## src/rtl/branch_unit.sv

```systemverilog
// -----------------------------------------------------------------------------
// branch_unit
//   ID-stage initiator for the branch-condition compare path. It decodes a
//   branch, stalls the front end until the register operands it needs are
//   final, drives the shared signed comparator and publishes a one-cycle
//   resolution (taken, next_pc, flush). It also counts stall cycles
//   (saturating) for performance monitoring.
//
// Ports
//   clk, reset            rising-edge clock, synchronous active-high reset
//   valid_in              branch present in ID this cycle
//   opcode, rt_field      instruction[31:26] and instruction[20:16]
//   imm16, pc4            branch offset and branch address + 4
//   rs_val, rt_val        forwarded register values
//   rs_ready, rt_ready    forwarded value is final
//   cmp_a, cmp_b, cmp_s   registered operands/code to the comparator
//   cmp_out               comparator verdict (combinational from cmp_*)
//   stall                 freeze IF/ID (combinational)
//   resolve_valid         one-cycle resolution strobe
//   taken, next_pc, flush resolution payload, valid with resolve_valid
//   illegal               one-cycle pulse for a non-branch opcode
//   stall_cycles          saturating count of cycles with stall=1
// -----------------------------------------------------------------------------
module branch_unit (
  input  logic        clk,
  input  logic        reset,
  input  logic        valid_in,
  input  logic [5:0]  opcode,
  input  logic [4:0]  rt_field,
  input  logic [15:0] imm16,
  input  logic [31:0] pc4,
  input  logic [31:0] rs_val,
  input  logic [31:0] rt_val,
  input  logic        rs_ready,
  input  logic        rt_ready,
  output logic [31:0] cmp_a,
  output logic [31:0] cmp_b,
  output logic [2:0]  cmp_s,
  input  logic        cmp_out,
  output logic        stall,
  output logic        resolve_valid,
  output logic        taken,
  output logic [31:0] next_pc,
  output logic        flush,
  output logic        illegal,
  output logic [15:0] stall_cycles
);

  typedef enum logic [1:0] {
    S_IDLE = 2'd0,
    S_WAIT = 2'd1,
    S_EVAL = 2'd2,
    S_DONE = 2'd3
  } state_t;

  localparam logic [2:0] CMP_EQ = 3'b000;
  localparam logic [2:0] CMP_GT = 3'b001;
  localparam logic [2:0] CMP_LT = 3'b010;
  localparam logic [2:0] CMP_GE = 3'b011;
  localparam logic [2:0] CMP_LE = 3'b100;

  state_t      state_q, state_d;
  logic [31:0] cmp_a_q, cmp_a_d;
  logic [31:0] cmp_b_q, cmp_b_d;
  logic [2:0]  cmp_s_q, cmp_s_d;
  logic [2:0]  sel_s_q, sel_s_d;       // compare code held while waiting
  logic        inv_q, inv_d;
  logic        needs_rt_q, needs_rt_d;
  logic [15:0] imm16_q, imm16_d;
  logic [31:0] pc4_q, pc4_d;
  logic        resolve_valid_q, resolve_valid_d;
  logic        taken_q, taken_d;
  logic [31:0] next_pc_q, next_pc_d;
  logic        flush_q, flush_d;
  logic        illegal_q, illegal_d;
  logic [15:0] stall_cycles_q, stall_cycles_d;

  logic        dec_legal_s;
  logic [2:0]  dec_s_s;
  logic        dec_inv_s;
  logic        dec_needs_rt_s;
  logic        accept_s;
  logic        acc_ready_s;
  logic        wait_ready_s;
  logic        take_s;
  logic [31:0] target_s;
  logic        stall_s;

  // Decode the incoming instruction into compare code, inversion and operand needs.
  always_comb begin
    dec_legal_s    = 1'b0;
    dec_s_s        = CMP_EQ;
    dec_inv_s      = 1'b0;
    dec_needs_rt_s = 1'b0;
    case (opcode)
      6'b000100: begin // beq
        dec_legal_s    = 1'b1;
        dec_needs_rt_s = 1'b1;
      end
      6'b000101: begin // bne: equality compare, inverted
        dec_legal_s    = 1'b1;
        dec_inv_s      = 1'b1;
        dec_needs_rt_s = 1'b1;
      end
      6'b000111: begin // bgtz
        dec_legal_s = 1'b1;
        dec_s_s     = CMP_GT;
      end
      6'b000110: begin // blez
        dec_legal_s = 1'b1;
        dec_s_s     = CMP_LE;
      end
      6'b000001: begin // REGIMM: rt_field picks the variant
        case (rt_field)
          5'b00001: begin // bgez
            dec_legal_s = 1'b1;
            dec_s_s     = CMP_GE;
          end
          5'b00000: begin // bltz
            dec_legal_s = 1'b1;
            dec_s_s     = CMP_LT;
          end
          default: begin
            dec_legal_s = 1'b0;
          end
        endcase
      end
      default: begin
        dec_legal_s = 1'b0;
      end
    endcase
  end

  // Handshake terms shared by the next-state logic and the stall output.
  always_comb begin
    accept_s     = valid_in & ((state_q == S_IDLE) | (state_q == S_DONE));
    acc_ready_s  = rs_ready & (rt_ready | ~dec_needs_rt_s);
    wait_ready_s = rs_ready & (rt_ready | ~needs_rt_q);
    take_s       = cmp_out ^ inv_q;
    target_s     = pc4_q + {{14{imm16_q[15]}}, imm16_q, 2'b00};
    stall_s      = (accept_s & dec_legal_s) | (state_q == S_WAIT) | (state_q == S_EVAL);
  end

  // Next-state and next-output computation for the branch resolution FSM.
  always_comb begin
    state_d         = state_q;
    cmp_a_d         = cmp_a_q;
    cmp_b_d         = cmp_b_q;
    cmp_s_d         = cmp_s_q;
    sel_s_d         = sel_s_q;
    inv_d           = inv_q;
    needs_rt_d      = needs_rt_q;
    imm16_d         = imm16_q;
    pc4_d           = pc4_q;
    // Resolution payload is a one-cycle strobe, zero whenever not resolving.
    resolve_valid_d = 1'b0;
    taken_d         = 1'b0;
    next_pc_d       = 32'h0000_0000;
    flush_d         = 1'b0;
    illegal_d       = accept_s & ~dec_legal_s;

    case (state_q)
      S_IDLE, S_DONE: begin
        if (accept_s && dec_legal_s) begin
          sel_s_d    = dec_s_s;
          inv_d      = dec_inv_s;
          needs_rt_d = dec_needs_rt_s;
          imm16_d    = imm16;
          pc4_d      = pc4;
          if (acc_ready_s) begin
            cmp_a_d = rs_val;
            cmp_b_d = dec_needs_rt_s ? rt_val : 32'h0000_0000;
            cmp_s_d = dec_s_s;
            state_d = S_EVAL;
          end else begin
            state_d = S_WAIT;
          end
        end else begin
          state_d = S_IDLE;
        end
      end
      S_WAIT: begin
        // Live forwarded values are used; there is deliberately no timeout.
        if (wait_ready_s) begin
          cmp_a_d = rs_val;
          cmp_b_d = needs_rt_q ? rt_val : 32'h0000_0000;
          cmp_s_d = sel_s_q;
          state_d = S_EVAL;
        end else begin
          state_d = S_WAIT;
        end
      end
      S_EVAL: begin
        resolve_valid_d = 1'b1;
        taken_d         = take_s;
        flush_d         = take_s;
        next_pc_d       = take_s ? target_s : pc4_q;
        state_d         = S_DONE;
      end
      default: begin
        state_d = S_IDLE;
      end
    endcase

    if (stall_s && (stall_cycles_q != 16'hFFFF)) begin
      stall_cycles_d = stall_cycles_q + 16'd1;
    end else begin
      stall_cycles_d = stall_cycles_q;
    end
  end

  // State and registered outputs, synchronously cleared by reset.
  always_ff @(posedge clk) begin
    if (reset) begin
      state_q         <= S_IDLE;
      cmp_a_q         <= 32'h0000_0000;
      cmp_b_q         <= 32'h0000_0000;
      cmp_s_q         <= 3'b000;
      sel_s_q         <= 3'b000;
      inv_q           <= 1'b0;
      needs_rt_q      <= 1'b0;
      imm16_q         <= 16'h0000;
      pc4_q           <= 32'h0000_0000;
      resolve_valid_q <= 1'b0;
      taken_q         <= 1'b0;
      next_pc_q       <= 32'h0000_0000;
      flush_q         <= 1'b0;
      illegal_q       <= 1'b0;
      stall_cycles_q  <= 16'h0000;
    end else begin
      state_q         <= state_d;
      cmp_a_q         <= cmp_a_d;
      cmp_b_q         <= cmp_b_d;
      cmp_s_q         <= cmp_s_d;
      sel_s_q         <= sel_s_d;
      inv_q           <= inv_d;
      needs_rt_q      <= needs_rt_d;
      imm16_q         <= imm16_d;
      pc4_q           <= pc4_d;
      resolve_valid_q <= resolve_valid_d;
      taken_q         <= taken_d;
      next_pc_q       <= next_pc_d;
      flush_q         <= flush_d;
      illegal_q       <= illegal_d;
      stall_cycles_q  <= stall_cycles_d;
    end
  end

  assign cmp_a         = cmp_a_q;
  assign cmp_b         = cmp_b_q;
  assign cmp_s         = cmp_s_q;
  assign stall         = stall_s;
  assign resolve_valid = resolve_valid_q;
  assign taken         = taken_q;
  assign next_pc       = next_pc_q;
  assign flush         = flush_q;
  assign illegal       = illegal_q;
  assign stall_cycles  = stall_cycles_q;

endmodule

```

## config.mk

```make
export PLATFORM = asap7
export DESIGN_NAME = branch_unit
export DESIGN_NICKNAME = d
export VERILOG_FILES = /design/src/rtl/branch_unit.sv
export SDC_FILE = /design/constraint.sdc
export NUM_CORES = 1
export LEC_CHECK = 0
export ABC_CLOCK_PERIOD_IN_PS = 1000
export BUFFER_PORTS_ARGS = -buffer_cell BUFx2_ASAP7_75t_R
export CORE_ASPECT_RATIO = 1.25
export CORE_UTILIZATION = 60
export CORNER = TC
export CTS_CLUSTER_DIAMETER = 8
export CTS_CLUSTER_SIZE = 16
export DETAILED_ROUTE_END_ITERATION = 6
export HOLD_SLACK_MARGIN = 15.0
export PLACE_DENSITY = 0.92
export SLEW_MARGIN = 20
export SYNTH_ARGS = -nofsm -noshare
export SYNTH_HDL_FRONTEND = slang
export SYNTH_SLANG_ARGS = --single-unit
```

## constraint.sdc

```tcl
# times in ps, capacitances in fF
create_clock -name clk -period 1000 [get_ports clk]
set_clock_uncertainty 15 [all_clocks]
set_input_delay 200 -clock clk [delete_from_list [all_inputs] [get_ports clk]]
set_output_delay 200 -clock clk [all_outputs]
set_load 2 [all_outputs]
```

==> flow_metrics.env, run 1 <==
export IMPL_p_leak_nw=167
export IMPL_top_usage_layer="M3"
export IMPL_nFillCells=1128
export IMPL_cp_end_kind="register"
export IMPL_grt_pass1_vias=10000
export IMPL_clockBufferDepth=2
export IMPL_grt_usage=0.121
export IMPL_drt_iter0_markers=255
export IMPL_start_util=0.609
export IMPL_synth_most_common_cell="DFFHQNx1"
export IMPL_syn_cell_area_um2=142
export IMPL_finalSetupTns_ps=0
export IMPL_drv_cap=0
export IMPL_dieArea_um2=303
export IMPL_rr_startpoint="state_q[1]$_SDFF_PP0_"
export IMPL_clock_latency_ps=86
export IMPL_m4WireLength_um=395
export IMPL_gr_usage_m3=0.260
export IMPL_ys_flop_type="DFFHQNx1"
export IMPL_hpwl_um=2300
export IMPL_post_route_period_util=0.618
export IMPL_layout_nets=1451
export IMPL_syn_to_final_growth_pct=15.0
export IMPL_rsz0062_at_grt="false"
export IMPL_port_buffer_count=248
export IMPL_ys_top_cells_by_count="DFFHQNx1 (173), INVx1 (153), OA211x2 (98)"
export IMPL_status="finished, final reports clean"
export IMPL_synth_top_area_cell="DFFHQNx1"
export IMPL_postCtsResizedCells=0
export IMPL_startpoint="opcode[0]"
export IMPL_dr_pass1_iters=6
export IMPL_ys_warnings_count=1
export IMPL_drive_gt1_frac=0.451
export IMPL_hp_start="pc4_q[0]$_SDFFE_PP0P_"
export IMPL_synth_seq_cells=173
export IMPL_dieHeight_um=19.2
export IMPL_m2_usage=0.237
export IMPL_fmax_mhz=1620
export IMPL_synthCells=1139
export IMPL_clk_pin_slew_ps=17
export IMPL_setup_violations=0
export IMPL_ctsHoldBuffers=0
export IMPL_wl_m3_um=1520
export IMPL_seq_area_frac_synth=0.355
export IMPL_cp_start_kind="primary input"
export IMPL_core_area_um2=233
export IMPL_vdd_drop_max_v=0.00184
export IMPL_via_per_inst=7.34
export IMPL_vias=10700
export IMPL_grt_remaining_overflow=0
export IMPL_yosysUniqueCellTypes=42
export IMPL_hold_path_class="register to register"
export IMPL_hold_violations=0
export IMPL_pin_count=249
export IMPL_drt_total_wl_um=3030
export IMPL_synth_area_leaders="DFFHQNx1 (36%), OA211x2 (8.1%), NAND2x1 (5.3%)"
export IMPL_antenna_diode_count=0
export IMPL_rows=63
export IMPL_synth_top_area_share=0.355
export IMPL_postRouteAntennaNets=0
export IMPL_postSynthAreaPerCell_um2=0.125
export IMPL_gp_congestion=0.589
export IMPL_grt_pass1_wl_um=4770
export IMPL_wirelength_m2_um=964
export IMPL_worst_slew_pin_slew_ps=211
export IMPL_critPathKind="primary input to register"
export IMPL_die_w_um=15.8
export IMPL_worst_slack_ps=382
export IMPL_crit_arrival_ps=670
export IMPL_finalCriticalPeriod_ps=618
export IMPL_slew_violations=0
export IMPL_clkSinkCount=173
export IMPL_relSlewSlack=0.341
export IMPL_power_density_nw_per_um2=3010
export IMPL_grtUsagem4=0.0572
export IMPL_grt_max_degree=59
export IMPL_rrSetupSlack_ps=447
export IMPL_crit_required_ps=1052
export IMPL_crit_fanout=44
export IMPL_dp_slack_ps=311
export IMPL_root_buffer="BUFx4"
export IMPL_cts_htree_levels=4
export IMPL_wl_per_cell_um=2.08
export IMPL_cts_tree="built"
export IMPL_cts_inserted_buffers=17
export IMPL_postCtsSetupBuffers=0
export IMPL_syn_nets=1269
export IMPL_drcViolationCount=0
export IMPL_postSynth_asyncResetShare=0
## state kept, by name, indices dropped and copies added, names as in the netlist, 2 cells and up
| name | flops |
|---|---|
| cmp_a | 32 |
| pc4_q | 32 |
| imm16_q | 16 |
| cmp_s | 3 |
| cmp_b | 32 |
| sel_s_q | 3 |
| next_pc | 32 |
| stall_cycles | 16 |
| state_q | 2 |
## worst max-delay path: stages
cell     delay, ps
BUFx2           18
INVx1           15
OA31x2          38
NOR2x2          30
AND2x2          38
AO21x2          61
NAND2x1        103
BUFx3           74
AND2x2          38
OA21x2          21
## final timing paths
kind                            end  cells after the start
max          cmp_b[25]$_SDFFE_PP0P_                     10
min           next_pc[0]$_SDFF_PP0_                      1
max reg2reg  cmp_b[25]$_SDFFE_PP0P_                      8
min reg2reg   next_pc[0]$_SDFF_PP0_                      1
## cells in the final DEF (no fill, tap or decap), types with 3 or more instances in the layout
cell	n
BUFx2	250
DFFHQNx1	173
INVx1	152
OA211x2	98
NAND2x1	86
AND2x2	73
AO21x1	71
AND3x1	65
OA21x2	48
OR3x1	37
XNOR2x2	31
NOR2x1	25
OR4x1	21
OAI21x1	21
AND4x1	20
XOR2x2	18
OR2x2	17
BUFx10	16
OR5x1	12
XNOR2x1	11
AOI211x1	8
AOI21x1	8
MAJx2	7
OA22x2	6
BUFx3	5
OA31x2	4
AO32x1	4
AO211x2	4
NOR3x1	4
BUFx24	4
BUFx4f	4
INVx3	3
AO22x1	3
AO221x1	3
AO21x2	3
## stage by stage
step	power [mW]	instances	utilization	area (um2)	hold slack, ps
3_5_place_dp	0.301	1428	0.674	157	41.5
5_1_grt	0.503	1459	0.700	163	39.6
4_1_cts	0.493	1459	0.700	163	38.3
2_1_floorplan	0.283	1139	-	142	40.3
6_report	0.492	1459	0.700	163	37.1
3_3_place_gp	0.299	1426	0.671	157	41.6
## final cells by class
| cell class | instances | area (um2) | area share |
|---|---|---|---|
| multi-input combinational | 720 | 77.2 | 0.473 |
| timing repair buffer | 255 | 19.2 | 0.117 |
| sequential | 173 | 50.4 | 0.309 |
| tap | 126 | 3.67 | 0.0225 |
| clock buffer | 27 | 5.73 | 0.0351 |
| inverter | 154 | 6.78 | 0.0415 |
| clock inverter | 4 | 0.365 | 0.00223 |
## where the power goes
part           switching [mW]  internal [mW]
registers             0.00576          0.218
logic                  0.0359         0.0342
clock network          0.0770          0.121
## per-layer routing
layer / up-vias / share of wire
M7: - / 0
M6: 0 / 0
M5: 0 / 0.048
M4: 165 / 0.13
M3: 781 / 0.50
M2: 5563 / 0.32
M1: 4196 / -
## cell families after synthesis
| kind of cell | synth area share |
|---|---|
| and+or+nand+nor | 0.235 |
| AOI/OAI and AO/OA | 0.232 |
| buffers and inverters | 0.101 |
| DFF | 0.355 |
| xor gates and xnor gates | 0.0689 |
| adders and majority gates | 0.00791 |
Note: power is estimated with default switching activity, not from simulation.
==> run 2: changes to the inputs <==
- ABC_AREA: not set -> 1
- ABC_CLOCK_PERIOD_IN_PS: 1000 -> 605
- CORE_UTILIZATION: 60 -> 57
- PLACE_DENSITY: 0.92 -> 0.87
- clock period: 1000 -> 605 ps (I/O delays scaled with it)
==> run 2 against run 1 <==
Non-clock buffer count is 5 higher. Register-to-register slack worse by 300 ps. Sequential power is 59% higher. Sequential share of layout area is 2.8 points lower. Largest cell class unchanged.
==> flow_metrics.env, run 2 <==
export IMPL_syn_cell_area_um2=157
export IMPL_drv_cap=0
export IMPL_grt_pass1_vias=10700
export IMPL_postCtsSetupBuffers=0
export IMPL_status="finished, final reports clean"
export IMPL_clock_latency_ps=86
export IMPL_relSlewSlack=0.272
export IMPL_clkSinkCount=173
export IMPL_port_buffer_count=248
export IMPL_finalCriticalPeriod_ps=455
export IMPL_hold_depth=1
export IMPL_worst_slew_pin_slew_ps=233
export IMPL_p_leak_nw=169
export IMPL_ys_warnings_count=1
export IMPL_root_buffer="BUFx4"
export IMPL_post_route_period_util=0.752
export IMPL_grt_usage=0.111
export IMPL_synth_top_area_share=0.322
export IMPL_slowest_delay_ps=122
export IMPL_startpoint="state_q[1]$_SDFF_PP0_"
export IMPL_grt_remaining_overflow=0
export IMPL_ys_flop_type="DFFHQNx1"
export IMPL_dieHeight_um=20.5
export IMPL_setup_violations=0
export IMPL_power_density_nw_per_um2=4130
export IMPL_place_area_um2=174
export IMPL_start_util=0.577
export IMPL_vdd_drop_max_v=0.00170
export IMPL_syn_to_final_growth_pct=14.5
export IMPL_rsz0062_at_grt="false"
export IMPL_synth_top_area_cell="DFFHQNx1"
export IMPL_synthCells=1308
export IMPL_synth_area_leaders="DFFHQNx1 (32%), AOI21x1 (8.6%), NOR2x1 (8.4%)"
export IMPL_fin_area_um2=179
export IMPL_dieArea_um2=346
export IMPL_fmax_mhz=2200
export IMPL_hold_path_class="register to register"
export IMPL_gp_congestion=0.618
export IMPL_layout_commonest_cell="BUFx2"
export IMPL_drt_total_wl_um=3150
export IMPL_cts_inserted_buffers=17
export IMPL_reg2reg_depth=8
export IMPL_final_cell_mix="BUFx2 (249), INVx1 (221), DFFHQNx1 (173)"
export IMPL_layout_nets=1647
export IMPL_crit_required_ps=660
export IMPL_whs_ps=37.6
export IMPL_cp_cell_sequence="INVx1 -> OR2x2 -> AND3x1 -> NAND2x2 -> BUFx6f -> INVx1 -> AO221x1 -> AND2x2"
export IMPL_drt_iter0_markers=228
export IMPL_clk_pin_slew_ps=17
export IMPL_postSynth_asyncResetShare=0
export IMPL_crit_arrival_ps=510
export IMPL_postCtsResizedCells=0
export IMPL_ys_top_cells_by_count="INVx1 (222), DFFHQNx1 (173), NOR2x1 (150)"
export IMPL_postRouteAntennaNets=0
export IMPL_crit_fanout=81
export IMPL_critPathKind="register to register"
export IMPL_grt_max_degree=82
export IMPL_rows=68
export IMPL_finalPower_mw=0.741
export IMPL_finish_utilization=0.661
export IMPL_rr_startpoint="state_q[1]$_SDFF_PP0_"
export IMPL_die_w_um=16.8
export IMPL_syn_nets=1438
export IMPL_via_per_inst=6.64
export IMPL_cp_common_cell="INVx1"
export IMPL_core_area_um2=272
export IMPL_cp_end_kind="register"
export IMPL_cp_slowest_cell="INVx1"
export IMPL_grt_pass1_wl_um=5050
export IMPL_hp_start="pc4_q[1]$_SDFFE_PP0P_"
export IMPL_ctsHoldBuffers=0
export IMPL_yosysUniqueCellTypes=33
export IMPL_hpwl_um=2530
export IMPL_synth_seq_cells=173
export IMPL_dr_pass1_iters=4
export IMPL_wl_per_cell_um=1.90
export IMPL_hold_violations=0
export IMPL_drcViolationCount=0
export IMPL_slew_violations=0
export IMPL_vias=11000
export IMPL_cts_tree="built"
export IMPL_finalSetupTns_ps=0
export IMPL_synth_most_common_cell="INVx1"
export IMPL_cts_htree_levels=4
export IMPL_clockBufferDepth=2
export IMPL_antenna_diode_count=0
export IMPL_postSynthAreaPerCell_um2=0.120
export IMPL_pin_count=249
export IMPL_drive_gt1_frac=0.347
export IMPL_cp_start_kind="register"
export IMPL_seq_area_frac_synth=0.322
run 2: final timing paths:
| check | end | slack (ps) |
|---|---|---|
| worst max register to register | state_q[0]$_SDFF_PP0_ | 150 |
| worst min-delay path | next_pc[1]$_SDFF_PP0_ | 38 |
| worst max-delay path | state_q[0]$_SDFF_PP0_ | 150 |
| worst min register to register | next_pc[1]$_SDFF_PP0_ | 38 |
run 2: area by class of cell:
type	instances	area [um2]
Fill cell	1428	92.2
Multi-Input combinational cell	840	90.7
Sequential cell	173	50.4
Timing Repair Buffer	260	19.4
Inverter	225	9.91
Clock buffer	25	4.75
Tap cell	136	3.97
Clock inverter	3	0.262
run 2: kinds of logic after synthesis:
group,synth area share
xor+xnor,0.0645
buf+inv,0.0993
compound gates,0.257
flops,0.322
simple gates,0.256
fa+ha+maj,0.00130
run 2: critical path, delay by kind of cell (launching register included):
kind                   cells  cell delay (ps)
AOI/OAI and AO/OA          1               47
buffers and inverters      3              177
DFF                        1               49
and+or+nand+nor            4              130
run 2: report_power, final:
part | switching, mW | internal (mW) | leakage (nW)
combinational | 0.0554 | 0.0433 | 124
clock | 0.123 | 0.162 | 7.28
sequential | 0.00679 | 0.350 | 38.0
run 2: routing by layer:
layer	global-route usage	up-vias	routed length [um]
M7	0	-	0
M6	0	0	0
M5	0.0384	4	145
M4	0.0536	156	343
M3	0.243	556	1670
M2	0.205	5814	990
M1	-	4502	-
run 2: per-stage QoR:
step | setup slack [ps] | cells
2_1_floorplan | 190 | 1308
3_3_place_gp | 94.8 | 1634
3_5_place_dp | 90.1 | 1634
4_1_cts | 149 | 1662
5_1_grt | 128 | 1662
6_report | 150 | 1662
==> run 3: changes to the inputs <==
- ABC_CLOCK_PERIOD_IN_PS: 605 -> 460
- clock period: 605 -> 460 ps (I/O delays scaled with it)
==> run 3 against run 2 <==
Cell area rose by 2.2%. Worst setup slack got worse by 110 ps. Final cell count rose by 2.6%. Combinational power rose by 38%.
==> flow_metrics.env, run 3 (same netlist as run 2, synthesis figures left out) <==
export IMPL_status="finished, final reports clean"
export IMPL_clockBufferDepth=2
export IMPL_finalCriticalPeriod_ps=421
export IMPL_via_per_inst=6.59
export IMPL_rows=68
export IMPL_root_buffer="BUFx4"
export IMPL_layout_commonest_cell="BUFx2"
export IMPL_drt_total_wl_um=3260
export IMPL_antenna_diode_count=0
export IMPL_dieArea_um2=346
export IMPL_grt_max_degree=82
export IMPL_drv_cap=0
export IMPL_dieHeight_um=20.5
export IMPL_cp_end_kind="primary output"
export IMPL_dr_pass1_iters=4
export IMPL_clk_pin_slew_ps=17
export IMPL_worst_slew_pin_slew_ps=227
export IMPL_fmax_mhz=2380
export IMPL_drt_iter0_markers=214
export IMPL_p_leak_nw=174
export IMPL_vdd_drop_max_v=0.00271
export IMPL_syn_to_final_growth_pct=17.0
export IMPL_slew_violations=0
export IMPL_hold_path_class="primary input to register"
export IMPL_gp_congestion=0.604
export IMPL_critPathKind="register to primary output"
export IMPL_cts_inserted_buffers=17
export IMPL_grt_pass1_vias=11000
export IMPL_start_util=0.577
export IMPL_port_buffer_count=248
export IMPL_drive_gt1_frac=0.366
export IMPL_grt_remaining_overflow=0
export IMPL_finalNonFillerCells=1706
export IMPL_grt_pass1_wl_um=5210
export IMPL_crit_arrival_ps=314
export IMPL_dp_slack_ps=34.3
export IMPL_power_density_nw_per_um2=5570
export IMPL_drcViolationCount=0
export IMPL_relSlewSlack=0.290
export IMPL_hpwl_um=2540
export IMPL_post_route_period_util=0.915
export IMPL_hold_violations=0
export IMPL_wl_per_cell_um=1.91
export IMPL_crit_fanout=11
export IMPL_layout_nets=1687
export IMPL_grt_usage=0.115
export IMPL_postRouteAntennaNets=0
export IMPL_core_area_um2=272
export IMPL_die_w_um=16.8
export IMPL_cts_htree_levels=4
export IMPL_vias=11200
export IMPL_cp_start_kind="register"
export IMPL_cts_tree="built"
export IMPL_rsz0062_at_grt="false"
export IMPL_finalSetupTns_ps=0
export IMPL_worst_slack_ps=39.0
export IMPL_clkSinkCount=173
export IMPL_setup_violations=0
export IMPL_dp_cells=1642
export IMPL_pin_count=249
export IMPL_final_cell_mix="BUFx2 (281), INVx1 (221), DFFHQNx1 (173)"
export IMPL_clock_latency_ps=86
export IMPL_crit_required_ps=353
==> run 3: cell count changes in the layout (fill, tap and decap cells not counted) <==
cell	before	now
BUFx2	249	281
BUFx3	7	14
INVx5	0	3
BUFx4f	4	6
BUFx24	1	2
BUFx6f	5	6
INVx3	3	2
INVx6	1	0
==> run 3: final timing paths <==
path / from / to / slack, ps / depth (start not counted)
worst max-delay path: state_q[0]$_SDFF_PP0_ / stall / 39 / 5
worst min-delay path: reset / stall_cycles[10]$_SDFFE_PP0P_ / 20 / 2
worst max register to register: imm16_q[15]$_SDFFE_PP0P_ / next_pc[27]$_SDFF_PP0_ / 61 / 11
worst min register to register: pc4_q[1]$_SDFFE_PP0P_ / next_pc[1]$_SDFF_PP0_ / 39 / 1
==> run 3: power breakdown <==
group	total (mW)	leakage (nW)	internal [mW]	switching, mW
clock network	0.415	8.42	0.244	0.171
logic	0.136	128	0.0612	0.0746
registers	0.470	38.0	0.461	0.00933
==> run 3: routing by layer <==
layer	vias up	wire [um]	track usage
M1	4586	-	-
M2	5847	1030	0.215
M3	653	1730	0.255
M4	161	357	0.0524
M5	0	136	0.0348
M6	0	0	0
M7	-	0	0
==> run 3: stage by stage <==
stage	area [um2]	util	hold slack, ps	power, mW
final	183	0.675	20.2	1.02
after global placement	175	0.645	39.8	0.615
after CTS	183	0.675	15.9	1.02
after global routing	183	0.675	15.1	1.04
after detailed placement	175	0.645	41.7	0.616
after floorplan	157	-	38.4	0.582
==> run 3: final cells by class <==
type                    count  area, um2
clock buffers              28       5.42
clock inverters             4      0.379
fillers                  1297       88.3
inverters                 225       9.91
multi-input cells         840       90.7
flip-flops and latches    173       50.4
well taps                 136       3.97
repair buffers            300       22.5
==> run 3: worst max-delay path, cell delays in order (launching register included) <==
cell and delay [ps]:
DFFHQNx1 62, OR2x2 46, AND3x1 49, NAND2x2 18, NAND2x2 22, BUFx2 29
==> run 3: what timing repair did <==
action                    in CTS  in global routing
resized for setup              0                  0
setup buffers                  0                  0
hold endpoints to repair      32                  0
hold buffers                  32                  0
